`src/rtl/alu_logical_pkg.sv`:
```
// alu_logical_pkg: opcodes, FSM states and control-word layout for the alu_logical sequencer
package alu_logical_pkg;
   localparam logic [2:0] OP_PASSA = 3'd0;
   localparam logic [2:0] OP_AND   = 3'd1;
   localparam logic [2:0] OP_OR    = 3'd2;
   localparam logic [2:0] OP_NAND  = 3'd3;
   localparam logic [2:0] OP_NOR   = 3'd4;
   localparam logic [2:0] OP_XOR   = 3'd5;
   localparam logic [2:0] OP_XNOR  = 3'd6;
   localparam logic [2:0] OP_CLR   = 3'd7;
   typedef enum logic [2:0] {IDLE, P1, P2, P3, DONE} state_e;
   localparam int CW_ANDL = 3;
   localparam int CW_ORL  = 2;
   localparam int CW_ZERO = 1;
   localparam int CW_INV  = 0;
   localparam logic [3:0] CW_NONE = 4'b0000;
   localparam logic [3:0] CW_AND  = 4'b1000;
   localparam logic [3:0] CW_OR   = 4'b0100;
   localparam logic [3:0] CW_CLR  = 4'b0010;
   localparam logic [3:0] CW_NOT  = 4'b0001;
   function automatic logic is_composite(input logic [2:0] op);
      return op == OP_XOR || op == OP_XNOR;
   endfunction
endpackage

```
`src/rtl/alu_logical_seq_decode.sv`:
```
// alu_logical_seq_decode: (op, pass) to control word and operand-source select
module alu_logical_seq_decode
   import alu_logical_pkg::*;
(
   input  logic [2:0] op_i,
   input  state_e     state_i,
   output logic [3:0] cw_o,
   output logic       sel_t_o
);
   logic [3:0] single;
   logic       comp;
   always_comb begin
      comp   = is_composite(op_i);
      single = op_i == OP_AND  ? CW_AND :
               op_i == OP_OR   ? CW_OR :
               op_i == OP_NAND ? (CW_AND | CW_NOT) :
               op_i == OP_NOR  ? (CW_OR | CW_NOT) :
               op_i == OP_CLR  ? CW_CLR : CW_NONE;
      // XOR = (a|b) & ~(a&b); XNOR inverts the final pass
      cw_o    = state_i == P1 ? (comp ? CW_OR : single) :
                state_i == P2 ? (CW_AND | CW_NOT) :
                state_i == P3 ? (CW_AND | (op_i == OP_XNOR ? CW_NOT : CW_NONE)) : CW_NONE;
      sel_t_o = state_i == P3;
   end
endmodule

```
`src/rtl/alu_logical_seq.sv`:
```
// alu_logical_seq: handshake sequencer issuing single and multi-pass ops through alu_logical
module alu_logical_seq
   import alu_logical_pkg::*;
#(
   parameter int WIDTH = 8
) (
   input  logic             clk,
   input  logic             rst,
   input  logic             in_valid,
   output logic             in_ready,
   input  logic [2:0]       in_op,
   input  logic [WIDTH-1:0] in_a,
   input  logic [WIDTH-1:0] in_b,
   output logic [WIDTH-1:0] alu_a,
   output logic [WIDTH-1:0] alu_b,
   output logic             alu_andl,
   output logic             alu_orl,
   output logic             alu_zero,
   output logic             alu_inv,
   input  logic [WIDTH-1:0] alu_f,
   output logic             out_valid,
   input  logic             out_ready,
   output logic [WIDTH-1:0] out_f,
   output logic             out_zf,
   output logic             out_nf
);
   state_e           state_q, state_d;
   logic [2:0]       op_q, op_d;
   logic [WIDTH-1:0] a_q, a_d, b_q, b_d, t1_q, t1_d, t2_q, t2_d, f_q, f_d;
   logic             zf_q, zf_d, nf_q, nf_d;
   logic [3:0]       cw;
   logic             sel_t, active, last;

   alu_logical_seq_decode u_dec (
      .op_i   (op_q),
      .state_i(state_q),
      .cw_o   (cw),
      .sel_t_o(sel_t)
   );

   assign active    = state_q == P1 || state_q == P2 || state_q == P3;
   assign last      = state_q == P3 || (state_q == P1 && !is_composite(op_q));
   assign alu_a     = !active ? '0 : sel_t ? t1_q : a_q;
   assign alu_b     = !active ? '0 : sel_t ? t2_q : b_q;
   assign alu_andl  = cw[CW_ANDL];
   assign alu_orl   = cw[CW_ORL];
   assign alu_zero  = cw[CW_ZERO];
   assign alu_inv   = cw[CW_INV];
   assign in_ready  = state_q == IDLE;
   assign out_valid = state_q == DONE;
   assign out_f     = f_q;
   assign out_zf    = zf_q;
   assign out_nf    = nf_q;

   always_comb begin
      state_d = state_q;
      op_d    = op_q;
      a_d     = a_q;
      b_d     = b_q;
      t1_d    = t1_q;
      t2_d    = t2_q;
      f_d     = f_q;
      zf_d    = zf_q;
      nf_d    = nf_q;
      case (state_q)
         IDLE: if (in_valid) begin
            state_d = P1;
            op_d    = in_op;
            a_d     = in_a;
            b_d     = in_b;
         end
         P1: begin
            state_d = is_composite(op_q) ? P2 : DONE;
            t1_d    = is_composite(op_q) ? alu_f : t1_q;
         end
         P2: begin
            state_d = P3;
            t2_d    = alu_f;
         end
         P3:   state_d = DONE;
         DONE: state_d = out_ready ? IDLE : DONE;
         default: state_d = IDLE;
      endcase
      if (last) begin
         f_d  = alu_f;
         zf_d = ~|alu_f;
         nf_d = alu_f[WIDTH-1];
      end
   end

   always_ff @(posedge clk) begin
      if (rst) begin
         state_q <= IDLE;
         op_q    <= '0;
         a_q     <= '0;
         b_q     <= '0;
         t1_q    <= '0;
         t2_q    <= '0;
         f_q     <= '0;
         zf_q    <= 1'b0;
         nf_q    <= 1'b0;
      end else begin
         state_q <= state_d;
         op_q    <= op_d;
         a_q     <= a_d;
         b_q     <= b_d;
         t1_q    <= t1_d;
         t2_q    <= t2_d;
         f_q     <= f_d;
         zf_q    <= zf_d;
         nf_q    <= nf_d;
      end
   end
endmodule

```
`config.mk`:
```
export PLATFORM = asap7
export DESIGN_NAME = alu_logical_seq
export DESIGN_NICKNAME = d
export VERILOG_FILES = /design/src/rtl/alu_logical_pkg.sv /design/src/rtl/alu_logical_seq_decode.sv /design/src/rtl/alu_logical_seq.sv
export SDC_FILE = /design/constraint.sdc
export NUM_CORES = 1
export LEC_CHECK = 0
export ABC_AREA = 1
export BUFFER_PORTS_ARGS = -buffer_cell BUFx2_ASAP7_75t_R
export CORE_MARGIN = 2
export CORE_UTILIZATION = 41
export CORNER = BC
export CTS_CLUSTER_SIZE = 16
export DETAILED_ROUTE_END_ITERATION = 7
export GPL_TIMING_DRIVEN = 0
export PLACE_DENSITY_LB_ADDON = 0.05
export SLEW_MARGIN = 20
export SYNTH_ARGS = -nofsm -noshare
export SYNTH_HDL_FRONTEND = slang
export SYNTH_HIERARCHICAL = 1
export SYNTH_MINIMUM_KEEP_SIZE = 0
export SYNTH_SLANG_ARGS = --single-unit
```
`constraint.sdc`:
```
# times in ps, capacitances in fF
create_clock -name clk -period 270 [get_ports clk]
set_input_delay 40.5 -clock clk [delete_from_list [all_inputs] [get_ports clk]]
set_output_delay 40.5 -clock clk [all_outputs]
set_load 2 [all_outputs]
```
==> results.tsv, run 1 <==
stage	metric	value	unit
routing	remaining_drc_errors	0	
worst_setup_path	cp.depth	9	
worst_setup_path	arrival	220	ps
worst_setup_path	rrSetupSlack	93	ps
routing	wl_m3	359	µm
global_route	first_global_vias	2568	
worst_setup_path	cp_slowest_cell	DFFHQNx2	
worst_setup_path	cp_max_fo	8	
routing	dr_wl_m4	62	µm
cts	cts_tree	done	
timing	layout_min_cycle_time	260	ps
floorplan	row_count	35	
timing	drv_slew	0	
timing	finClkSkew	3.01	ps
synthesis	avgSynthCellArea	0.129	µm²
floorplan	die_h	13.7	µm
synthesis	yosys-top-cells-area	DFFHQNx1 36%, NOR2x1 12%, OAI21x1 12%	
power_and_ir_drop	power	0.000595	W
global_route	grt_max_degree	15	
layout	nets	402	
routing	vias	2624	
placement	gp_congestion	0.536	
worst_setup_path	worst_r2r_path_depth	6	
floorplan	core-area	90.8	µm²
synthesis	yosys_register_bits	47	
worst_setup_path	timing.critical_path.cells	INVx3, INVx2, AND3x1, BUFx6f, BUFx6f, NOR2x1, AO21x1, AND2x2, BUFx2	
min_path	hold_path.class	in2reg	
layout	fill_cells	546	
timing	fin_crit_sh	0.964	
synthesis	synth_top_area_share	0.356	
synthesis	synth_cells	299	
worst_setup_path	cpPeakStageDelay	49	ps
timing	slew_headroom	0.715	
timing	report.final.hold_viol_count	0	
outcome	status	finished, final reports clean	
worst_setup_path	required	230	ps
cts	cts.sinks	47	
floorplan	die_width	13.7	µm
cts	cts_buffers	5	
global_route	grt_first_pass_wirelength	1.32	mm
timing	fin_ws	9.60	ps
timing	worst_slew_pin_slew	91.1	ps
placement	portBuffers	61	
floorplan	die_area	188	µm²
worst_setup_path	critPathCapture	alu_a[5]	
worst_setup_path	cp-end-kind	output pin	
cts	ctsHoldBuffers	0	
layout	regArea	13.7	µm²
global_route	grt-ovfl-total	0	
synthesis	synth_cell_types	26	
floorplan	io_pins	63	
synthesis	syn-cell-area	38.5	µm²
worst_setup_path	path_buf_inv	5	
job	cap_viol_max_count	0	
worst_setup_path	cpLargestDelayFamily	buffers and inverters	
layout	final_layout_size_suffix_gt1_frac	0.382	
routing	drt_iter0_markers	28	
synthesis	yosys.area.top_type	DFFHQNx1	
cts	cts_max_level	2	
worst_setup_path	cpMostUsedCell	BUFx6f	
floorplan	initial_core_util	0.424	
power_and_ir_drop	vdd_ir_drop_max	3610	µV
routing	vias_per_cell	5.94	
layout	syn_to_final_growth	20.4	%
worst_setup_path	cp-start-kind	flip-flop	
routing	wl_per_cell	1.82	µm
placement	place_hpwl	654	µm
worst_setup_path	crit_type	reg2out	
power_and_ir_drop	powerDensity	12800	mW/mm²
routing	drt-pass1-iter-count	4	
cts	clock-root-buffer	BUFx2	
layout	multi_input_area	21.4	µm²
routing	wl	806	µm
timing	setup_viol	0	
synthesis	synth_fp_nets	330	
timing	fmax	3.84	GHz
layout	final_common_cell	BUFx2	
placement	place_ws	19.9	ps
cts	clock_latency	41	ps
layout	fin_util	0.511	
worst_setup_path	startpoint	state_q[2]	
worst_setup_path	rr_endpoint	out_f[0]	
cts	clk_pin_slew_worst_paths	32	ps
layout	final_cell_mix	70 x BUFx2, 52 x NOR2x1, 44 x DFFHQNx1, 38 x OAI21x1, 37 x AOI21x1	
power_and_ir_drop	p_leak	28.0	nW
routing	drt-m2-wl	355	µm
worst_setup_path	r2r-start	op_q[2]	
global_route	grtUsageTotal	0.0532	
cts	clk_path_buf_depth	2	
layout	n_antenna_cell	0	
synthesis	ys_seq_area_frac	0.356	
routing	ant_nets	0	
synthesis	yosysWarnings	33	
==> area by class of cell <==
type,count,share of cell area
plain buffers,16,0.0399
flip-flops and latches,47,0.296
clock buffers,7,0.0154
multi-input cells,201,0.461
inverters,35,0.0393
well taps,70,0.0440
repair buffers,65,0.103
clock inverters,1,0.00157
==> worst min-delay path by stage <==
stage / from / to / slack [ps] / cells after the start
floorplan: a_q[1] / a_q[1] / 37 / 1
global placement: b_q[4] / b_q[4] / 37 / 1
detailed placement: a_q[3] / a_q[3] / 38 / 1
CTS: in_a[3] / a_q[3] / 8 / 3
global route: in_a[1] / a_q[1] / 6 / 3
finish: in_a[1] / a_q[1] / 10 / 3
==> power breakdown <==
| group | switching, W | total [W] | internal (W) |
|---|---|---|---|
| registers | 0.0000143 | 0.000298 | 0.000284 |
| logic | 0.0000864 | 0.000147 | 0.0000601 |
| clock network | 0.0000887 | 0.000150 | 0.0000617 |
| total | 0.000189 | 0.000595 | 0.000405 |
==> per-stage QoR <==
| step | hold WS, ps | instance area, µm² | std cells | TNS, ps |
|---|---|---|---|---|
| final | 9.59 | 46.4 | 442 | 0 |
| after global routing | 6.06 | 46.4 | 442 | -0.313 |
| after CTS | 8.16 | 46.2 | 441 | 0 |
| after detailed placement | 37.6 | 45.0 | 430 | 0 |
| after global placement | 37.2 | 45.0 | 430 | 0 |
| after floorplan | 36.5 | 38.5 | 299 | 0 |
==> worst register-to-register path, stage delays in order (launching register included) <==
cell      delay [ps]
DFFHQNx1          61
INVx4             15
NAND2x1           12
NOR2x1            11
AOI21x1           38
NOR2x1            22
NOR2x1            10
==> sequential cells by signal, indices dropped and copies added, names as in the netlist <==
signal	cells
op_q	3
state_q	3
out_f	7
a_q	8
t1_q	8
out_zf	1
t2_q	8
out_nf	1
b_q	8
==> cells by family (layout without fill, tap and decap cells) <==
family / after synthesis / in the layout / share of synthesized area
buffers and inverters: 51 / 124 / 0.0897
flip-flops: 47 / 47 / 0.356
AND/OR/NAND/NOR: 96 / 96 / 0.252
AO/OA/AOI/OAI: 105 / 105 / 0.303
==> synth_stat cells <==
library cell and n:
AND2x2 12, AND2x4 1, AND3x1 3, AND3x2 1, AND3x4 1, AO21x1 10
AOI21x1 37, BUFx12f 1, BUFx2 6, BUFx3 6, BUFx6f 3, DFFHQNx1 47
INVx1 26, INVx2 3, INVx3 4, INVx4 1, INVx5 1, NAND2x1 10
NAND2x2 2, NAND3x1 9, NOR2x1 52, NOR2x2 2, NOR3x1 3, OA211x2 1
OA21x2 19, OAI21x1 38
==> per-layer routing <==
metal	global-route usage	vias up	share of wire
M7	0	-	0
M6	0	0	0
M5	0.0162	0	0.036
M4	0.0247	37	0.077
M3	0.0969	105	0.45
M2	0.122	1370	0.44
M1	-	1112	-
==> timing repair <==
action	in CTS	in global routing
gates cloned	0	1
setup buffers	3	0
setup endpoints to repair	16	12
gates resized for setup	9	4
(Power assumes the default switching activity.)
==> run 2, diff against run 1 <==
==> constraint.sdc (replaced) <==
# times in ps, capacitances in fF
create_clock -name clk -period 250 [get_ports clk]
set_input_delay 37.5 -clock clk [delete_from_list [all_inputs] [get_ports clk]]
set_output_delay 37.5 -clock clk [all_outputs]
set_load 2 [all_outputs]
==> results.tsv, run 2 (same netlist as run 1, synthesis figures left out) <==
stage	metric	value	unit
global_route	grt_first_pass_wirelength	1.34	mm
power_and_ir_drop	vdd_ir_drop_max	3900	µV
routing	ant_nets	0	
worst_setup_path	cp_slowest_cell	DFFHQNx2	
floorplan	row_count	35	
routing	wl_per_cell	1.84	µm
cts	cts.sinks	47	
layout	final_cell_mix	61 x BUFx2, 51 x NOR2x1, 44 x DFFHQNx1, 38 x OAI21x1, 37 x AOI21x1	
routing	remaining_drc_errors	0	
cts	clk_path_buf_depth	2	
worst_setup_path	arrival	210	ps
routing	drt-pass1-iter-count	4	
timing	fmax	4.05	GHz
layout	syn_to_final_growth	23.4	%
floorplan	core-area	90.8	µm²
layout	nets	408	
outcome	status	finished, final reports clean	
timing	report.final.hold_viol_count	0	
worst_setup_path	startpoint	state_q[2]	
cts	cts_buffers	5	
placement	dp_cells	430	
timing	rsz0062_at_grt	true	
routing	wl	823	µm
layout	fill_cells	547	
global_route	grt_max_degree	15	
timing	whs	6.29	ps
floorplan	die_width	13.7	µm
routing	dr_wl_m4	58	µm
worst_setup_path	cpMostUsedCell	BUFx6f	
layout	final_common_cell	BUFx2	
cts	ctsHoldBuffers	0	
cts	clk_pin_slew_worst_paths	32	ps
timing	layout_min_cycle_time	247	ps
power_and_ir_drop	powerDensity	13600	mW/mm²
cts	clock_latency	41	ps
worst_setup_path	cp-end-kind	output pin	
worst_setup_path	cp.depth	9	
power_and_ir_drop	p_leak	29.6	nW
timing	worst_slew_pin_slew	90.0	ps
routing	drt-m2-wl	369	µm
job	cap_viol_max_count	0	
placement	gp_congestion	0.536	
worst_setup_path	worst_r2r_path_depth	8	
worst_setup_path	cpPeakStageDelay	49	ps
worst_setup_path	crit_type	reg2out	
timing	setup_viol	0	
timing	drv_slew	0	
placement	postPlaceCellArea	45.0	µm²
timing	fin_ws	2.96	ps
timing	finClkSkew	2.85	ps
worst_setup_path	cpLargestDelayFamily	buffers and inverters	
global_route	grt-ovfl-total	0	
floorplan	die_h	13.7	µm
worst_setup_path	cp_max_fo	5	
worst_setup_path	timing.critical_path.cells	INVx3, INVx2, AND3x1, BUFx6f, BUFx6f, NOR2x1, AO21x1, AND2x2, BUFx3	
floorplan	initial_core_util	0.424	
floorplan	io_pins	63	
worst_setup_path	critPathCapture	alu_a[7]	
routing	vias_per_cell	5.97	
worst_setup_path	path_buf_inv	5	
layout	n_antenna_cell	0	
worst_setup_path	r2r-start	state_q[1]	
cts	clock-root-buffer	BUFx2	
placement	place_ws	2.86	ps
cts	cts_max_level	2	
worst_setup_path	rr_endpoint	t2_q[4]	
cts	cts_tree	done	
routing	wl_m3	365	µm
timing	slew_headroom	0.719	
routing	vias	2676	
routing	drt_iter0_markers	34	
floorplan	die_area	188	µm²
global_route	first_global_vias	2611	
layout	final_layout_size_suffix_gt1_frac	0.397	
timing	fin_crit_sh	0.988	
placement	portBuffers	61	
layout	design_area	47.5	µm²
layout	fin_cells	448	
worst_setup_path	required	213	ps
placement	place_hpwl	654	µm
worst_setup_path	cp-start-kind	flip-flop	
global_route	grtUsageTotal	0.0542	
min_path	hold_path.class	in2reg	
worst_setup_path	rrSetupSlack	71	ps
==> run 2: final cells by class <==
type                            instances  area, µm²  area share
Buffer                                 16       2.00      0.0420
Clock inverter                          1     0.0729     0.00153
Inverter                               35       1.84      0.0386
Clock buffer                            7      0.714      0.0150
Tap cell                               70       2.04      0.0429
Sequential cell                        47       13.7       0.289
Multi-Input combinational cell        201       21.4       0.451
Timing Repair Buffer                   71       5.69       0.120
==> run 2: worst min-delay path by stage <==
stage	cells after the start	slack [ps]	start	endpoint
2_1_floorplan	1	37	a_q[1]	a_q[1]
3_3_place_gp	1	37	b_q[4]	b_q[4]
3_5_place_dp	1	38	a_q[3]	a_q[3]
4_1_cts	3	5	in_a[3]	a_q[3]
5_1_grt	3	3	in_a[1]	a_q[1]
6_report	3	6	in_a[1]	a_q[1]
==> run 2: where the power goes <==
group          leakage, nW  internal [W]  total [W]  switching, W
clock network        0.582     0.0000666   0.000163     0.0000960
registers             7.78      0.000306   0.000322     0.0000158
logic                 21.3     0.0000686   0.000163     0.0000943
==> run 2: layer usage <==
layer / GRT usage / vias to the layer above / share of wire
M7: 0 / - / 0
M6: 0 / 0 / 0
M5: 0.0162 / 0 / 0.035
M4: 0.0247 / 36 / 0.070
M3: 0.0991 / 102 / 0.44
M2: 0.125 / 1414 / 0.45
M1: - / 1124 / -
==> run 2: timing repair <==
action                     4_1_cts  5_1_grt
resized for setup               16       11
gates cloned                     1        0
setup buffers                    8        1
setup endpoints to repair       16       16
==> run 2: metrics by stage <==
| stage | TNS [ps] | utilization | power (W) |
|---|---|---|---|
| after CTS | 0 | 0.519 | 0.000650 |
| after global placement | 0 | 0.496 | 0.000490 |
| after global routing | -62.0 | 0.523 | 0.000670 |
| after detailed placement | 0 | 0.496 | 0.000491 |
| final | 0 | 0.523 | 0.000648 |
| after floorplan | 0 | - | 0.000451 |
==> run 2: worst min-delay path: stages <==
cell and delay, ps:
BUFx2 11, OAI21x1 8, AOI21x1 6
==> run 3, diff against run 2 <==
--- a/config.mk
+++ b/config.mk
@@ -7,8 +7,10 @@
 export LEC_CHECK = 0
 export ABC_AREA = 1
 export BUFFER_PORTS_ARGS = -buffer_cell BUFx2_ASAP7_75t_R
+export CELL_PAD_IN_SITES_DETAIL_PLACEMENT = 0
+export CELL_PAD_IN_SITES_GLOBAL_PLACEMENT = 2
 export CORE_MARGIN = 2
-export CORE_UTILIZATION = 41
+export CORE_UTILIZATION = 35
 export CORNER = BC
 export CTS_CLUSTER_SIZE = 16
 export DETAILED_ROUTE_END_ITERATION = 7
==> results.tsv, run 3 (same netlist as run 1, synthesis figures left out) <==
stage	metric	value	unit
outcome	status	finished, final reports clean	
layout	final_layout_size_suffix_gt1_frac	0.405	
routing	ant_nets	0	
layout	final_common_cell	BUFx2	
routing	remaining_drc_errors	0	
worst_setup_path	cp_max_fo	6	
cts	cts_max_level	2	
floorplan	die_width	14.5	µm
global_route	grt_max_degree	15	
global_route	grt-ovfl-total	0	
timing	fin_crit_sh	0.997	
timing	fmax	4.01	GHz
cts	clk_pin_slew_worst_paths	33	ps
power_and_ir_drop	powerDensity	13100	mW/mm²
timing	slew_headroom	0.723	
global_route	grt_first_pass_wirelength	1.35	mm
timing	setup_viol	0	
layout	nets	413	
timing	finClkSkew	3.60	ps
cts	clk_path_buf_depth	2	
floorplan	core-area	107	µm²
floorplan	initial_core_util	0.360	
layout	fin_util	0.450	
placement	place_ws	5.39	ps
power_and_ir_drop	p_leak	30.1	nW
cts	clock-root-buffer	BUFx2	
timing	fin_ws	0.686	ps
routing	wl_per_cell	1.88	µm
floorplan	io_pins	63	
routing	vias	2684	
placement	place_hpwl	693	µm
timing	drv_slew	0	
routing	wl	865	µm
worst_setup_path	startpoint	state_q[2]	
min_path	holdCritStartpoint	in_a[2]	
worst_setup_path	cp-start-kind	flip-flop	
global_route	grtUsageTotal	0.0501	
cts	cts_buffers	5	
routing	drt-pass1-iter-count	2	
worst_setup_path	required	213	ps
global_route	first_global_vias	2647	
cts	ctsHoldBuffers	0	
layout	fill_cells	608	
placement	gp_congestion	0.535	
layout	final_cell_mix	63 x BUFx2, 51 x NOR2x1, 44 x DFFHQNx1, 38 x OAI21x1, 37 x AOI21x1	
worst_setup_path	crit_type	reg2out	
floorplan	die_h	14.5	µm
worst_setup_path	r2r-start	op_q[2]	
timing	layout_min_cycle_time	249	ps
floorplan	die_area	210	µm²
power_and_ir_drop	power	0.000631	W
placement	portBuffers	61	
job	cap_viol_max_count	0	
cts	cts.sinks	47	
worst_setup_path	arrival	212	ps
floorplan	row_count	38	
worst_setup_path	cp-end-kind	output pin	
timing	report.final.hold_viol_count	0	
layout	syn_to_final_growth	24.9	%
timing	worst_slew_pin_slew	88.7	ps
cts	clock_latency	42	ps
min_path	hold_path.class	in2reg	
timing	rsz0062_at_grt	true	
routing	vias_per_cell	5.85	
routing	drt_iter0_markers	63	
layout	n_antenna_cell	0	
cts	cts_tree	done	
power_and_ir_drop	vdd_ir_drop_max	3740	µV
## run 3: cell types whose count changed in the layout (fill, tap and decap cells not counted)
| cell | before | now |
|---|---|---|
| BUFx3 | 18 | 23 |
| BUFx12f | 2 | 3 |
| INVx2 | 4 | 3 |
| BUFx12 | 1 | 0 |
| BUFx2 | 61 | 63 |
| BUFx6f | 8 | 7 |
| BUFx4f | 3 | 2 |
| INVx5 | 1 | 2 |
## run 3: per-stage QoR
step / TNS [ps] / instance area, µm² / std cells / hold WS, ps
floorplan: 0 / 38.5 / 299 / 36.5
CTS: 0 / 47.0 / 451 / 4.54
finish: 0 / 48.1 / 459 / 5.77
global route: -56.4 / 48.1 / 459 / 2.58
detailed placement: 0 / 45.2 / 436 / 37.7
global placement: 0 / 45.2 / 436 / 37.2
## run 3: worst max-delay path: stages, from the launching register on
cell and delay [ps]:
DFFHQNx2 49, INVx3 9, INVx2 7, AND3x1 19, BUFx6f 18, BUFx12f 15
NOR2x1 7, AO21x1 16, AND2x2 14, BUFx3 14
## run 3: layout make-up
cell class	instances	area, µm²	share of cell area
Buffer	16	2.14	0.0445
Clock buffer	7	0.554	0.0115
Clock inverter	1	0.102	0.00212
Inverter	35	1.85	0.0385
Multi-Input combinational cell	201	21.4	0.446
Sequential cell	47	13.7	0.286
Tap cell	76	2.22	0.0461
Timing Repair Buffer	76	6.05	0.126
## run 3: where the power goes
group	total [W]	switching (W)	internal [W]
Sequential	0.000322	0.0000158	0.000306
Clock	0.000144	0.0000980	0.0000457
Combinational	0.000165	0.0000949	0.0000704
Total	0.000631	0.000209	0.000422
## run 3: path summary, 6_finish.rpt
kind                            endpoint  slack [ps]  cells after the start
worst min-delay path              a_q[2]           6                      3
worst max register to register  out_f[5]          72                      6
worst min register to register    b_q[1]          39                      1
worst max-delay path            alu_a[5]         0.7                      9
## run 3: layer usage
layer,vias up,track usage,wire length (µm)
M1,1134,-,-
M2,1404,0.111,376
M3,103,0.0952,390
M4,43,0.0204,54
M5,0,0.0182,44
M6,0,0,0
M7,-,0,0
## run 3: repair_timing
action / CTS / global route
setup buffers: 6 / 8
setup endpoints to repair: 16 / 16
pin swaps: 0 / 0
cloned: 1 / 0
gates resized for setup: 21 / 8
